$ cat config.mk
export PLATFORM = asap7
export DESIGN_NAME = pc_flow_ctrl
export DESIGN_NICKNAME = d
export VERILOG_FILES = /design/src/rtl/pc_flow_pkg.sv /design/src/rtl/pc_flow_ctrl_sat_counter.sv /design/src/rtl/pc_flow_ctrl.sv
export SDC_FILE = /design/constraint.sdc
export NUM_CORES = 1
export LEC_CHECK = 0
export ABC_AREA = 1
export BUFFER_PORTS_ARGS = -buffer_cell BUFx2_ASAP7_75t_R
export CORE_MARGIN = 1
export CORE_UTILIZATION = 47
export CORNER = TC
export CTS_CLUSTER_DIAMETER = 20
export DETAILED_ROUTE_END_ITERATION = 10
export GPL_ROUTABILITY_DRIVEN = 0
export GPL_TIMING_DRIVEN = 0
export PLACE_DENSITY = 0.84
export SLEW_MARGIN = 15
export SYNTH_ARGS = -nofsm -noshare
export SYNTH_HDL_FRONTEND = slang
export SYNTH_HIERARCHICAL = 1
export SYNTH_MINIMUM_KEEP_SIZE = 0
export SYNTH_SLANG_ARGS = --single-unit
export TNS_END_PERCENT = 50
$ cat constraint.sdc
# times in ps, capacitances in fF
create_clock -name clk -period 725 [get_ports clk]
set_clock_uncertainty 15 [all_clocks]
set_input_delay 181.25 -clock clk [delete_from_list [all_inputs] [get_ports clk]]
set_output_delay 181.25 -clock clk [all_outputs]
set_load 1 [all_outputs]
$ cat src/rtl/pc_flow_pkg.sv
// Shared types and defaults for the PC-update sequencer.
// Redirect sources are ranked by priority: a taken branch in EX beats any jump in ID.
package pc_flow_pkg;

    typedef enum logic {
        ST_RUN  = 1'b0,
        ST_PEND = 1'b1
    } state_e;

    typedef enum logic [1:0] {
        SRC_SEQ = 2'd0,
        SRC_JMP = 2'd1,
        SRC_JR  = 2'd2,
        SRC_BR  = 2'd3
    } redir_src_e;

    localparam logic [31:0] PC_RESET_DEFAULT = 32'h0040_0000;

    // An ID jump is on the wrong path when EX resolves a taken branch in the same cycle.
    function automatic redir_src_e redirect_src(input logic br_taken,
                                                input logic jump,
                                                input logic jump_src);
        redir_src_e src;
        if (br_taken) begin
            src = SRC_BR;
        end else if (jump) begin
            src = jump_src ? SRC_JR : SRC_JMP;
        end else begin
            src = SRC_SEQ;
        end
        return src;
    endfunction

endpackage

$ cat src/rtl/pc_flow_ctrl_sat_counter.sv
// Saturating up-counter used for the performance counters.
// The count holds at all-ones rather than wrapping.
module sat_counter #(
    parameter int W = 16
) (
    input  logic         clk,
    input  logic         reset,
    input  logic         inc,
    output logic [W-1:0] count
);

    logic [W-1:0] count_q;
    logic [W-1:0] count_d;

    // Next count: step by one unless already saturated.
    always_comb begin
        if (inc && (count_q != {W{1'b1}})) begin
            count_d = count_q + {{(W-1){1'b0}}, 1'b1};
        end else begin
            count_d = count_q;
        end
    end

    // Count register.
    always_ff @(posedge clk or posedge reset) begin
        if (reset) begin
            count_q <= {W{1'b0}};
        end else begin
            count_q <= count_d;
        end
    end

    assign count = count_q;

endmodule

$ cat src/rtl/pc_flow_ctrl.sv
// PC-update sequencer: arbitrates redirects, applies load-use stalls, holds PC during fetch waits
// and replays a redirect that arrived while the fetch was outstanding.
module pc_flow_ctrl
    import pc_flow_pkg::*;
#(
    parameter logic [31:0] RESET_PC = PC_RESET_DEFAULT,
    parameter int          CNT_W    = 16
) (
    input  logic             clk,
    input  logic             reset,
    input  logic             imem_ready,
    input  logic [31:0]      pc_plus4,
    input  logic             id_jump,
    input  logic             id_jump_src,
    input  logic [31:0]      id_jump_target,
    input  logic [31:0]      id_jr_target,
    input  logic             ex_branch_taken,
    input  logic [31:0]      ex_branch_target,
    input  logic             ld_use_hazard,
    output logic             pc_we,
    output logic [31:0]      pc_next,
    output logic             if_id_we,
    output logic             if_id_flush,
    output logic             id_ex_flush,
    output logic             redirect_pending,
    output logic [CNT_W-1:0] stall_cycles,
    output logic [CNT_W-1:0] redirect_count
);

    state_e      state_q, state_d;
    logic [31:0] pend_target_q, pend_target_d;
    redir_src_e  src_s;
    logic [31:0] target_s;
    logic        redirect_commit_s;
    logic        stall_inc_s;

    // Priority select of the redirect target and all PC/pipeline controls.
    always_comb begin
        src_s = redirect_src(ex_branch_taken, id_jump, id_jump_src);
        case (src_s)
            SRC_BR:  target_s = ex_branch_target;
            SRC_JR:  target_s = id_jr_target;
            SRC_JMP: target_s = id_jump_target;
            default: target_s = pc_plus4;
        endcase

        state_d           = state_q;
        pend_target_d     = pend_target_q;
        pc_we             = 1'b0;
        pc_next           = pc_plus4;
        if_id_we          = 1'b0;
        if_id_flush       = 1'b0;
        id_ex_flush       = 1'b0;
        redirect_commit_s = 1'b0;

        if (reset) begin
            pc_next     = RESET_PC;
            if_id_flush = 1'b1;
            id_ex_flush = 1'b1;
        end else begin
            case (state_q)
                ST_RUN: begin
                    if (src_s != SRC_SEQ) begin
                        if_id_flush = 1'b1;
                        id_ex_flush = (src_s == SRC_BR);
                        if (imem_ready) begin
                            pc_we             = 1'b1;
                            pc_next           = target_s;
                            redirect_commit_s = 1'b1;
                        end else begin
                            pend_target_d = target_s;
                            state_d       = ST_PEND;
                        end
                    end else if (ld_use_hazard) begin
                        id_ex_flush = 1'b1;
                    end else if (imem_ready) begin
                        pc_we    = 1'b1;
                        if_id_we = 1'b1;
                    end else begin
                        if_id_flush = 1'b1;
                    end
                end
                ST_PEND: begin
                    // ID holds a bubble here, so only EX branches and load-use matter.
                    if_id_flush = 1'b1;
                    id_ex_flush = ex_branch_taken | ld_use_hazard;
                    if (ex_branch_taken) begin
                        pend_target_d = ex_branch_target;
                    end else begin
                        pend_target_d = pend_target_q;
                    end
                    if (imem_ready) begin
                        pc_we             = 1'b1;
                        pc_next           = ex_branch_taken ? ex_branch_target : pend_target_q;
                        redirect_commit_s = 1'b1;
                        state_d           = ST_RUN;
                    end else begin
                        state_d = ST_PEND;
                    end
                end
                default: begin
                    state_d     = ST_RUN;
                    if_id_flush = 1'b1;
                end
            endcase
        end

        stall_inc_s = ~pc_we & ~reset;
    end

    // State and pending-redirect registers; reset discards any pending target.
    always_ff @(posedge clk or posedge reset) begin
        if (reset) begin
            state_q       <= ST_RUN;
            pend_target_q <= 32'h0000_0000;
        end else begin
            state_q       <= state_d;
            pend_target_q <= pend_target_d;
        end
    end

    assign redirect_pending = (state_q == ST_PEND);

    sat_counter #(.W(CNT_W)) u_stall_cnt (
        .clk   (clk),
        .reset (reset),
        .inc   (stall_inc_s),
        .count (stall_cycles)
    );

    sat_counter #(.W(CNT_W)) u_redir_cnt (
        .clk   (clk),
        .reset (reset),
        .inc   (redirect_commit_s),
        .count (redirect_count)
    );

endmodule

==> results of run 1 <==
## path summary, 6_finish.rpt
path                            slack, ps  depth (start not counted)                  from                     to
worst max register to register        341                         11      redirect_pending  u_stall_cnt/count[10]
min in group asynchronous             136                          2                 reset   u_redir_cnt/count[7]
worst min-delay path                   47                          1  u_redir_cnt/count[2]   u_redir_cnt/count[2]
worst max-delay path                   88                          7                 reset            pc_next[29]
max in group asynchronous             436                          4                 reset      pend_target_q[29]
worst min register to register         47                          1  u_redir_cnt/count[2]   u_redir_cnt/count[2]
## state kept, by name, summed over array words and instances (netlist names)
signal and flops:
pend_target_q 32, u_redir_cnt/count 16, u_stall_cnt/count 16, redirect_pending 1
## cells by family after synthesis
group,share of synthesized area [%]
DFF,25.2
AOI/OAI and AO/OA,30.9
and+or+nand+nor,32.3
xor gates and xnor gates,2.63
other,0.134
buffers and inverters,8.86
## power by group
part / switching, mW / total (mW) / internal, mW
logic: 0.112 / 0.207 / 0.0948
clock network: 0.0383 / 0.0831 / 0.0448
registers: 0.0268 / 0.151 / 0.124
total: 0.177 / 0.441 / 0.263
## metrics by stage
stage	utilization [%]	power (mW)	hold WS (ps)	worst slack, ps
after floorplan	-	0.310	45.0	170
after global placement	57.4	0.357	46.6	92.4
after detailed placement	57.4	0.360	47.5	93.2
after CTS	58.3	0.442	47.0	92.1
after global routing	58.3	0.457	50.2	75.8
final	58.3	0.441	46.7	87.6
## layer usage
metal  part of all wire (%)  wire length [um]  vias to the layer above
M1                        -                 -                     3064
M2                       36               872                     4251
M3                       49              1190                      458
M4                       11               272                      115
M5                      4.6               114                        0
M6                        0                 0                        0
M7                        0                 0                        -
## Yosys cell counts
cell type	number	area (um2)
INVx1	88	3.85
AND2x4	11	1.60
NOR2x2	11	1.60
BUFx2	29	2.11
DFFASRHQNx1	65	24.6
INVx2	3	0.175
AND4x1	1	0.102
XOR2x2	16	2.57
BUFx5	2	0.233
NAND2x2	7	1.02
BUFx12f	4	1.05
BUFx6f	6	0.875
NAND2x1	34	2.97
AND3x1	13	1.14
OAI21x1	107	12.5
OR3x1	2	0.175
NOR2x1	127	11.1
TIEHIx1	3	0.131
AO21x1	10	0.875
NAND3x1	18	2.89
BUFx3	1	0.0875
AOI21x1	110	12.8
AND2x2	83	7.26
BUFx4f	1	0.117
AO22x1	6	0.787
OA21x2	31	3.16
NOR3x1	10	1.60
INVx3	2	0.146
## final cells by class
type	instances	area [um2]
Clock buffer	14	1.75
Sequential cell	65	24.6
Fill cell	1124	85.7
Multi-Input combinational cell	597	64.2
Timing Repair Buffer	201	14.7
Inverter	93	4.17
Buffer	43	4.48
Clock inverter	1	0.0729
Tie cell	65	2.84
Tap cell	106	3.09
## worst reg2reg max path: cells and delay by family, from the launching register on
family | cells | stage delay [ps]
buffers and inverters | 2 | 70
DFF | 1 | 64
and+or+nand+nor | 7 | 180
AOI/OAI and AO/OA | 2 | 36
==> results.md, run 1 <==
Run status:
- The run finished with clean final reports.

Clock network:
- CTS saw 65 sinks.
- TritonCTS built the clock tree.
- The later pin in the worst-skew pair is clocked with a latency of 63 ps.
- Once the clock tree was built, the setup fixing pass inserted 0 buffers.
- The number of H-tree levels is 3.
- The maximum buffer depth of the clock tree is 2.
- Once the clock tree was built, the resizer swapped 0 gates to a different size.
- The total clock buffers created by CTS is 9.
- The number of buffers inserted by hold repair at cts is 0.
- Clock-pin slew was measured on the worst setup and hold paths at 20 ps.
- The cell sitting at the root of the clock tree is a BUFx4.

Critical path:
- The kind of critical path is in -> out.
- The cell with the most instances on the worst path is BUFx2.
- STA puts the critical path data required time at 529 ps.
- The critical path contains buffers and inverters numbering 5 combined.
- The stage delay of the slowest cell on the critical path is 108 ps.
- The kind of capture point of the worst setup path is a primary output.
- On the critical path the largest part of the delay comes from buffers and inverters.
- The critical-path maximum fanout is 42.
- The signal on the critical path passes through BUFx2, BUFx3, INVx3, BUFx2, OAI21x1, AOI21x1, BUFx2.
- Data on the critical path arrives at its endpoint at 441 ps.
- The launching element type of the critical path is an input port.
- The slowest stage of the critical path belongs to the cell BUFx2.

Timing:
- The worst path uses 87.9% of the clock period.
- The worst pin sits at a relative slew slack of 32.5%.
- Counting I/O delays and the setup requirement, the final critical path takes 637 ps.
- Setup repair after global routing left no endpoint under its margin.
- The measured slew at the worst slew-check pin is 216 ps.
- The fmax is 1570 MHz.
- The final setup TNS is 0 ps.
- The count of final max-slew check failures was 0.
- Setup violations remaining at the end of the flow were counted as 0.
- The number of hold-slack violations in the final timing report is 0.

Drt:
- The number of remaining DRC errors is 0.
- The first routing iteration left 99 violations.
- After detailed routing, the average wire length per cell comes to 2.07 um.
- The average via count per standard cell is 6.66.
- The vias after detailed routing is 7888.
- The count of antenna-violating nets left after detailed routing is 0.
- The total wire length after detailed routing is 2.45 mm.
- The first-pass iteration count of the detailed router is 4.

Global routing:
- Global routing used 11.4% of the available tracks across all layers.
- The most heavily used metal layer in global routing is M2.
- The first-pass GRT wire length is 3.89 mm.
- The fraction of M2 tracks used by global routing is 24.1%.
- The number of global-route vias before repair was 7884.
- Global routing finished with a remaining overflow of 0.
- Global routing used 23.3% of the available M3 tracks.
- The M4 usage is 4.78%.
- Entering global routing, the biggest net connects 43 pins.

Layout:
- The count of inserted antenna diode cells is 0.
- Leaving out fill and tap cells, the most frequent cell in the layout is BUFx2.
- The number of non-filler instances in the completed layout is 1185.
- Cells with a size suffix above 1 make up 39.2% of the layout.
- The cell area after layout is 120 um2.
- The top cell types in the final layout, fill and taps aside, are 231 x BUFx2, 127 x NOR2x1, 110 x AOI21x1, 107 x OAI21x1, 88 x INVx1.
- The layout overhead on the synthesized area is 22.8%.
- The net count of the finished layout is 1210.

Floorplan:
- The height of the die is 16.4 um.
- The width of the die is 16.4 um.
- The area inside the core boundary is 206 um2.
- The die covers 269 um2.
- The number of placement rows is 53.
- The I/O pin count is 204.
- The effective utilization at floorplan is 47.5%.

Synthesis:
- For this run, the number of Yosys warnings is 34.
- The sequential cell area fraction in the yosys report is 25.2%.
- The synthesized area per cell is 0.122 um2.
- After synthesis the netlist holds a flip-flop and latch count of 65.
- The gate count of the mapped netlist is 801.
- The netlist area before placement is 97.6 um2.
- In this run, distinct cell masters in the synthesized netlist total 28.

Place:
- The placement-stage cell area is 118 um2.
- The count of input and output buffers is 201.
- The total placed cells including tap cells is 1170.
- Once detailed placement completed, the half-perimeter wirelength came to 1.96 mm.

Hold path:
- The tightest min-delay check is of the reg -> reg type.

Pwr:
- Across the VDD grid, the largest voltage drop is 1080 uV.
- The leakage power total is 89.8 nW.
- Power spread over the standard cell area amounts to 3680 nW/um2.

Job:
- The tool flagged a number of max-cap violations equal to 0.
Note: power is estimated with default switching activity, not from simulation.
==> inputs of run 2 (changes only) <==
Settings changed: CORE_UTILIZATION 47 to 49, PLACE_DENSITY 0.84 to 0.87.
==> run 2 against run 1 <==
Compared with the run above: fmax is essentially flat; worst hold slack worse by 0.37 ps; utilization up 3.6 points; sequential share of layout area is essentially flat; final cell count is 0.34% lower; sequential power about the same; global-route usage about the same; combinational power about the same.
==> results.md, run 2 (synthesis results as in run 1) <==
Pwr:
- Internal power comes to 0.264 mW.
- Combinational logic is responsible for 47.1% of the overall power.
- Summed over all nets, the switching power comes to 0.178 mW.
- Sequential cells burn 34.1% of the power.
- The clock network burns 18.8% of the power.
- The cell area power density is 3690 nW/um2.
- The design draws 0.441 mW.
- Net switching is 40.3% of the power.
- The peak ir drop on the vdd network is 1210 uV.
- For this design the static power due to leakage is 89.8 nW.

Job:
- Max-cap violations in this run came to 0.

Floorplan:
- Row generation in the floorplan step produced 51 rows.
- During I/O placement, the number of pins put on the boundary was 204.
- In this run the standard cell core region covers 193 um2.
- The height of the die is 16.1 um.
- The die covers 260 um2.
- The width of the die is 16.1 um.
- For this configuration, the core starts out at a cell density of 50.5%.

Clock network:
- The number of setup buffers added after CTS is 0.
- At the later pin of the worst-skew pair, clock insertion delay measures 62 ps.
- The CTS tree is done.
- The maximum buffer depth of the clock tree is 2.
- Counting every sink on the clock net gives 65.
- The number of buffers inserted by hold repair at cts is 0.
- After clock tree synthesis, the clock-pin slew on the worst setup and hold paths is 21 ps.
- The number of H-tree levels is 3.
- The root buffer cell chosen for the clock tree is BUFx4.
- The total clock buffers created by CTS is 9.
- The number of gates given a new drive strength after cts is 0.

Layout:
- The flip-flop count of the largest register, all copies and words added is 32.
- The most common cell after layout, fill and taps aside is BUFx2.
- Counting the fill cells in the layout gives 1042.
- Cells with a size suffix above 1 make up 39.2% of the layout.
- More flip-flops sit in one register than any other, and that register is pend_target_q.
- The net count of the finished layout is 1210.
- The number of antenna diodes in the final layout is 0.
- The layout overhead on the synthesized area is 22.7%.
- The top cell types in the final layout, fill and taps aside, are 231 x BUFx2, 127 x NOR2x1, 110 x AOI21x1, 107 x OAI21x1, 88 x INVx1.
- The number of non-filler instances in the completed layout is 1181.

Timing:
- The worst path needs 637 ps of the cycle, external delays included.
- The fmax is 1570 MHz.
- Headroom to the max-slew limit came out at 33.4%.
- The number of hold-slack violations in the final timing report is 0.
- The part of the cycle the worst path needs is 87.9%.
- The count of final max-slew check failures was 0.
- Setup repair after global routing left no endpoint under its margin.
- For the pin with the worst max-slew slack, the measured transition is 213 ps.
- For the final routed database, the setup TNS stands at 0 ps.
- The final count of negative-setup-slack endpoints is 0.

Drt:
- Summing over every cut layer, the via total after detailed routing is 7999.
- For this run, design rule violations remaining after detail routing come to 0.
- Dividing the detail-routed wire length by the instance count gives 2.05 um.
- Summed over all layers, the routed wires come to 2.42 mm.
- The count of antenna-violating nets left after detailed routing is 0.
- Using the TritonRoute via totals, the vias-per-cell ratio works out to 6.77.
- The number of DRC markers in iteration 0 is 85.
- For this run, the detailed router's first-pass iteration total came to 3.

Critical path:
- In this run the register-to-register setup slack is 345 ps.
- The critical path goes through BUFx2, BUFx3, INVx3, BUFx2, OAI21x1, AOI21x1, BUFx2.
- STA classifies the critical path startpoint as an input port.
- The critical path contains buffers and inverters numbering 5 combined.
- The cell with the most instances on the worst path is BUFx2.
- The largest single stage delay on the critical path is 104 ps.
- For the worst setup path, the data arrival time is 441 ps.
- The largest individual stage delay along the critical path comes from the cell BUFx2.
- Data on the critical path is required at its endpoint by 529 ps.
- The kind of capture point of the worst setup path is a primary output.
- The critical path is of the in -> out type.
- Among cell families on the critical path, the largest total delay comes from buffers and inverters.
- The critical-path maximum fanout is 42.

Global routing:
- Entering global routing, the biggest net connects 43 pins.
- The number of global-route vias before repair is 7851.
- The total overflow reported by the global router is 0.
- The first global-routing pass estimated 3.84 mm of wire.
- Global routing consumed, over all layers together, 11.4% of the routing resources.

Run status:
- The flow ran to the end, and the final reports show no timing, DRC or antenna violations.

Hold path:
- The worst hold path belongs to the class reg -> reg.

Place:
- The count of buffers added on input and output ports is 201.
- The total placed cells including tap cells is 1166.
- The HPWL reported at the end of detailed placement is 1.96 mm.
-- run 2: worst paths after layout --
kind / from / end / cells after the start
max: reset / pc_next[29] / 7
min: u_stall_cnt/count[2] / u_stall_cnt/count[2] / 1
max in group asynchronous: reset / pend_target_q[28] / 4
max reg2reg: redirect_pending / u_stall_cnt/count[10] / 11
min reg2reg: u_stall_cnt/count[2] / u_stall_cnt/count[2] / 1
min in group asynchronous: reset / u_stall_cnt/count[4] / 2
-- run 2: cell type report --
class	instances	area [um2]	share of cell area (%)
multi-input cells	597	64.2	53.6
flip-flops and latches	65	24.6	20.6
tie cells	65	2.84	2.37
clock buffers	14	1.75	1.46
repair buffers	201	14.7	12.2
plain buffers	43	4.48	3.74
clock inverters	1	0.0729	0.0609
inverters	93	4.17	3.48
well taps	102	2.97	2.48
-- run 2: metrics by stage --
stage | hold slack, ps | setup WS, ps | instance area, um2 | utilization, %
6_report | 46.3 | 87.8 | 120 | 61.9
5_1_grt | 48.0 | 74.8 | 120 | 61.9
4_1_cts | 46.4 | 92.7 | 120 | 61.9
3_5_place_dp | 46.9 | 93.6 | 118 | 61.0
3_3_place_gp | 46.2 | 94.1 | 118 | 61.0
2_1_floorplan | 45.0 | 170 | 100 | -
-- run 2: power groups by stage --
stage	clock network (mW)	logic, mW	registers, mW
after floorplan	0	0.159	0.150
after global placement	0	0.205	0.152
after detailed placement	0	0.207	0.153
after CTS	0.0837	0.208	0.151
after global routing	0.0871	0.218	0.152
final	0.0830	0.208	0.151
-- run 2: worst register-to-register path, stage by stage (launching register included) --
cell,delay (ps)
DFFASRHQNx1,64
BUFx5,39
NAND2x2,23
AND2x2,25
AO21x1,23
NOR2x1,13
BUFx2,30
NAND3x1,45
NOR2x1,36
NAND2x1,22
OAI21x1,13
NAND2x1,14
-- run 2: metal layers --
layer / wire (um) / global-route usage (%) / part of all wire (%) / vias to the layer above
M3: 1180 / 23.2 / 49 / 524
M7: 0 / 0 / 0 / -
M5: 112 / 3.80 / 4.6 / 2
M4: 278 / 4.59 / 11 / 115
M1: - / - / - / 3064
M2: 848 / 24.3 / 35 / 4294
M6: 0 / 0 / 0 / 0
==> inputs of run 3 (changes only) <==
Settings changed: RECOVER_POWER from default to 50.
==> run 3 against run 2 <==
Compared with the run above: critical path type unchanged; largest cell class unchanged; routed wire length decreased by 0.21%; setup slack got worse by 32 ps; clock power about the same; count of clock-buffer cells in the layout unchanged; fmax decreased by 4.8%; die area unchanged; flip-flop and latch count unchanged; critical endpoint is now pc_next[30]; largest power group unchanged; cell area decreased by 0.50%.
==> results.md, run 3 (synthesis results as in run 1) <==
Run status:
- The flow ran to the end, and the final reports show no timing, DRC or antenna violations.

Floorplan:
- The number of placement rows is 51.
- The width of the die is 16.1 um.
- For this design the top-level I/O count stands at 204.
- The floorplan step defined a die boundary enclosing 260 um2.
- The height of the die is 16.1 um.
- After floorplanning, the core was sized to cover 193 um2.
- The initial utilization of the core area, before any placement, comes to 50.5%.

Pwr:
- IR analysis of the VDD net gives a maximum drop of 1210 uV.
- The total design power is 0.439 mW.
- Dividing total power by cell area gives a power density of 3690 nW/um2.
- The leakage power total is 88.6 nW.

Timing:
- The count of final max-slew check failures came to 0.
- The worst path in the final design needs a cycle of 669 ps, including I/O delays and setup.
- At the pin with the least slew margin, the transition time is 212 ps.
- Setup repair after global routing left no endpoint under its margin.
- Setup violations remaining at the end of the flow were counted as 0.
- The worst-case setup margin in the final layout is 55.7 ps.
- The number of hold-slack violations in the final timing report is 0.
- The final setup TNS is 0 ps.
- In this run the tightest slew margin relative to its limit is 33.7%.
- The part of the cycle the worst path needs is 92.3%.
- Based on the critical path, the design can be clocked at up to 1490 MHz.
- The worst hold slack across all endpoints is 46.3 ps.

Global routing:
- The first-pass GRT wire length is 3.84 mm.
- For this run the aggregate overflow at the end of global routing stands at 0.
- Across every metal layer, demand over resource in global routing totals 11.4%.
- The largest net degree at the start of global routing is 43.
- The number of global-route vias before repair was 7851.

Layout:
- In the layout the commonest cells are 236 x BUFx2, 128 x NOR2x1, 110 x AOI21x1, 107 x OAI21x1, 90 x INVx1.
- Measured on the finished design, the core utilization comes to 61.6%.
- The finished cells cover 119 um2.
- Compared with the post-synthesis result, the final layout area differs by 22.1%.
- The most common cell after layout, fill and taps aside is BUFx2.
- The flip-flop count of the largest register, all copies and words added is 32.
- Once layout is complete, the cells apart from fillers number 1181.
- The net count of the finished layout is 1210.
- The largest register by flop count is pend_target_q.
- The repair_antennas step left the layout with diodes totalling 0.
- Of the cells placed in the final design, the portion with a size suffix greater than 1 is 38.9%.

Clock network:
- TritonCTS built the clock tree.
- The cell at the root of the clock tree is BUFx4.
- In this run the number of H-tree levels came out at 3.
- The number of setup buffers added after CTS is 0.
- The number of gates given a new drive strength after cts is 0.
- Clock-pin slew was measured on the worst setup and hold paths at 21 ps.
- Counting along the longest clock path gives a buffer depth of 2.
- In this run, CTS created clock tree buffers numbering 9.
- At the later pin of the worst-skew pair, clock insertion delay measures 63 ps.
- Buffers inserted to repair hold after CTS numbered 0.
- The clock net in this run drives a total of 65 sinks.

Place:
- Counting tap cells, the placed design contains a total of 1166 instances.
- The placement-stage cell area is 118 um2.
- During placement, the flow inserted port buffers numbering 201.
- Detailed placement ended at an HPWL of 1.96 mm.
- The pre-CTS setup slack is 93.6 ps.

Critical path:
- At the worst endpoint, the arrival time is 473 ps.
- The kind of critical path is in -> out.
- The worst setup path is launched from an input port.
- The worst setup path is captured at a primary output.
- The worst path required time is 529 ps.
- The critical-path maximum fanout is 42.

Drt:
- The routed wirelength normalized by instance count is 2.05 um.
- The first detailed-routing pass took 4 iterations.
- The number of DRC markers in iteration 0 is 75.
- The number of remaining DRC errors is 0.
- The count of nets left with antenna violations once routing finished came out at 0.
- The vias after detailed routing is 7943.
- The average via count per standard cell is 6.73.
- Wires add up to 2.42 mm.

Hold path:
- The worst hold path class is reg -> reg.

Job:
- The tool flagged a number of max-cap violations equal to 0.
run 3: changes by cell type in the layout (fill, tap and decap cells not counted):
cell     previous run  this run
BUFx2             231       236
BUFx3               1         0
AND2x2             83        84
NOR2x2             11        10
AND2x4             11        10
INVx1              88        90
BUFx12f             4         3
INVx3               3         1
BUFx6f              6         3
NOR2x1            127       128
run 3: report_power, final:
part | internal [mW] | switching, mW
combinational | 0.0936 | 0.112
sequential | 0.124 | 0.0268
clock | 0.0448 | 0.0381
total | 0.262 | 0.177
run 3: final timing paths:
path	start	end	slack, ps	cells past startpoint
setup / recovery	reset	pc_next[30]	56	7
hold / removal	u_stall_cnt/count[2]	u_stall_cnt/count[2]	46	1
setup reg to reg	redirect_pending	u_stall_cnt/count[10]	344	11
hold reg to reg	u_stall_cnt/count[2]	u_stall_cnt/count[2]	46	1
max in group asynchronous	reset	pend_target_q[31]	401	4
min in group asynchronous	reset	u_stall_cnt/count[4]	136	2
run 3: routing by layer:
layer,up-vias,routed length [um],global-route usage (%)
M4,118,278,4.59
M5,2,112,3.80
M6,0,0,0
M1,3064,-,-
M2,4249,850,24.3
M3,510,1170,23.2
M7,-,0,0
run 3: layout make-up:
cell class | instances | area, um2
multi-input combinational | 597 | 64.1
buffer | 43 | 4.05
tap | 102 | 2.97
clock inverter | 1 | 0.0729
clock buffer | 14 | 1.75
fill | 1051 | 74.2
inverter | 93 | 4.11
tie | 65 | 2.84
timing repair buffer | 201 | 14.7
sequential | 65 | 24.6
run 3: worst max-delay path, stage by stage:
cell,delay (ps)
BUFx2,18
BUFx2,28
INVx1,40
BUFx2,114
OAI21x1,36
AOI21x1,19
BUFx2,23
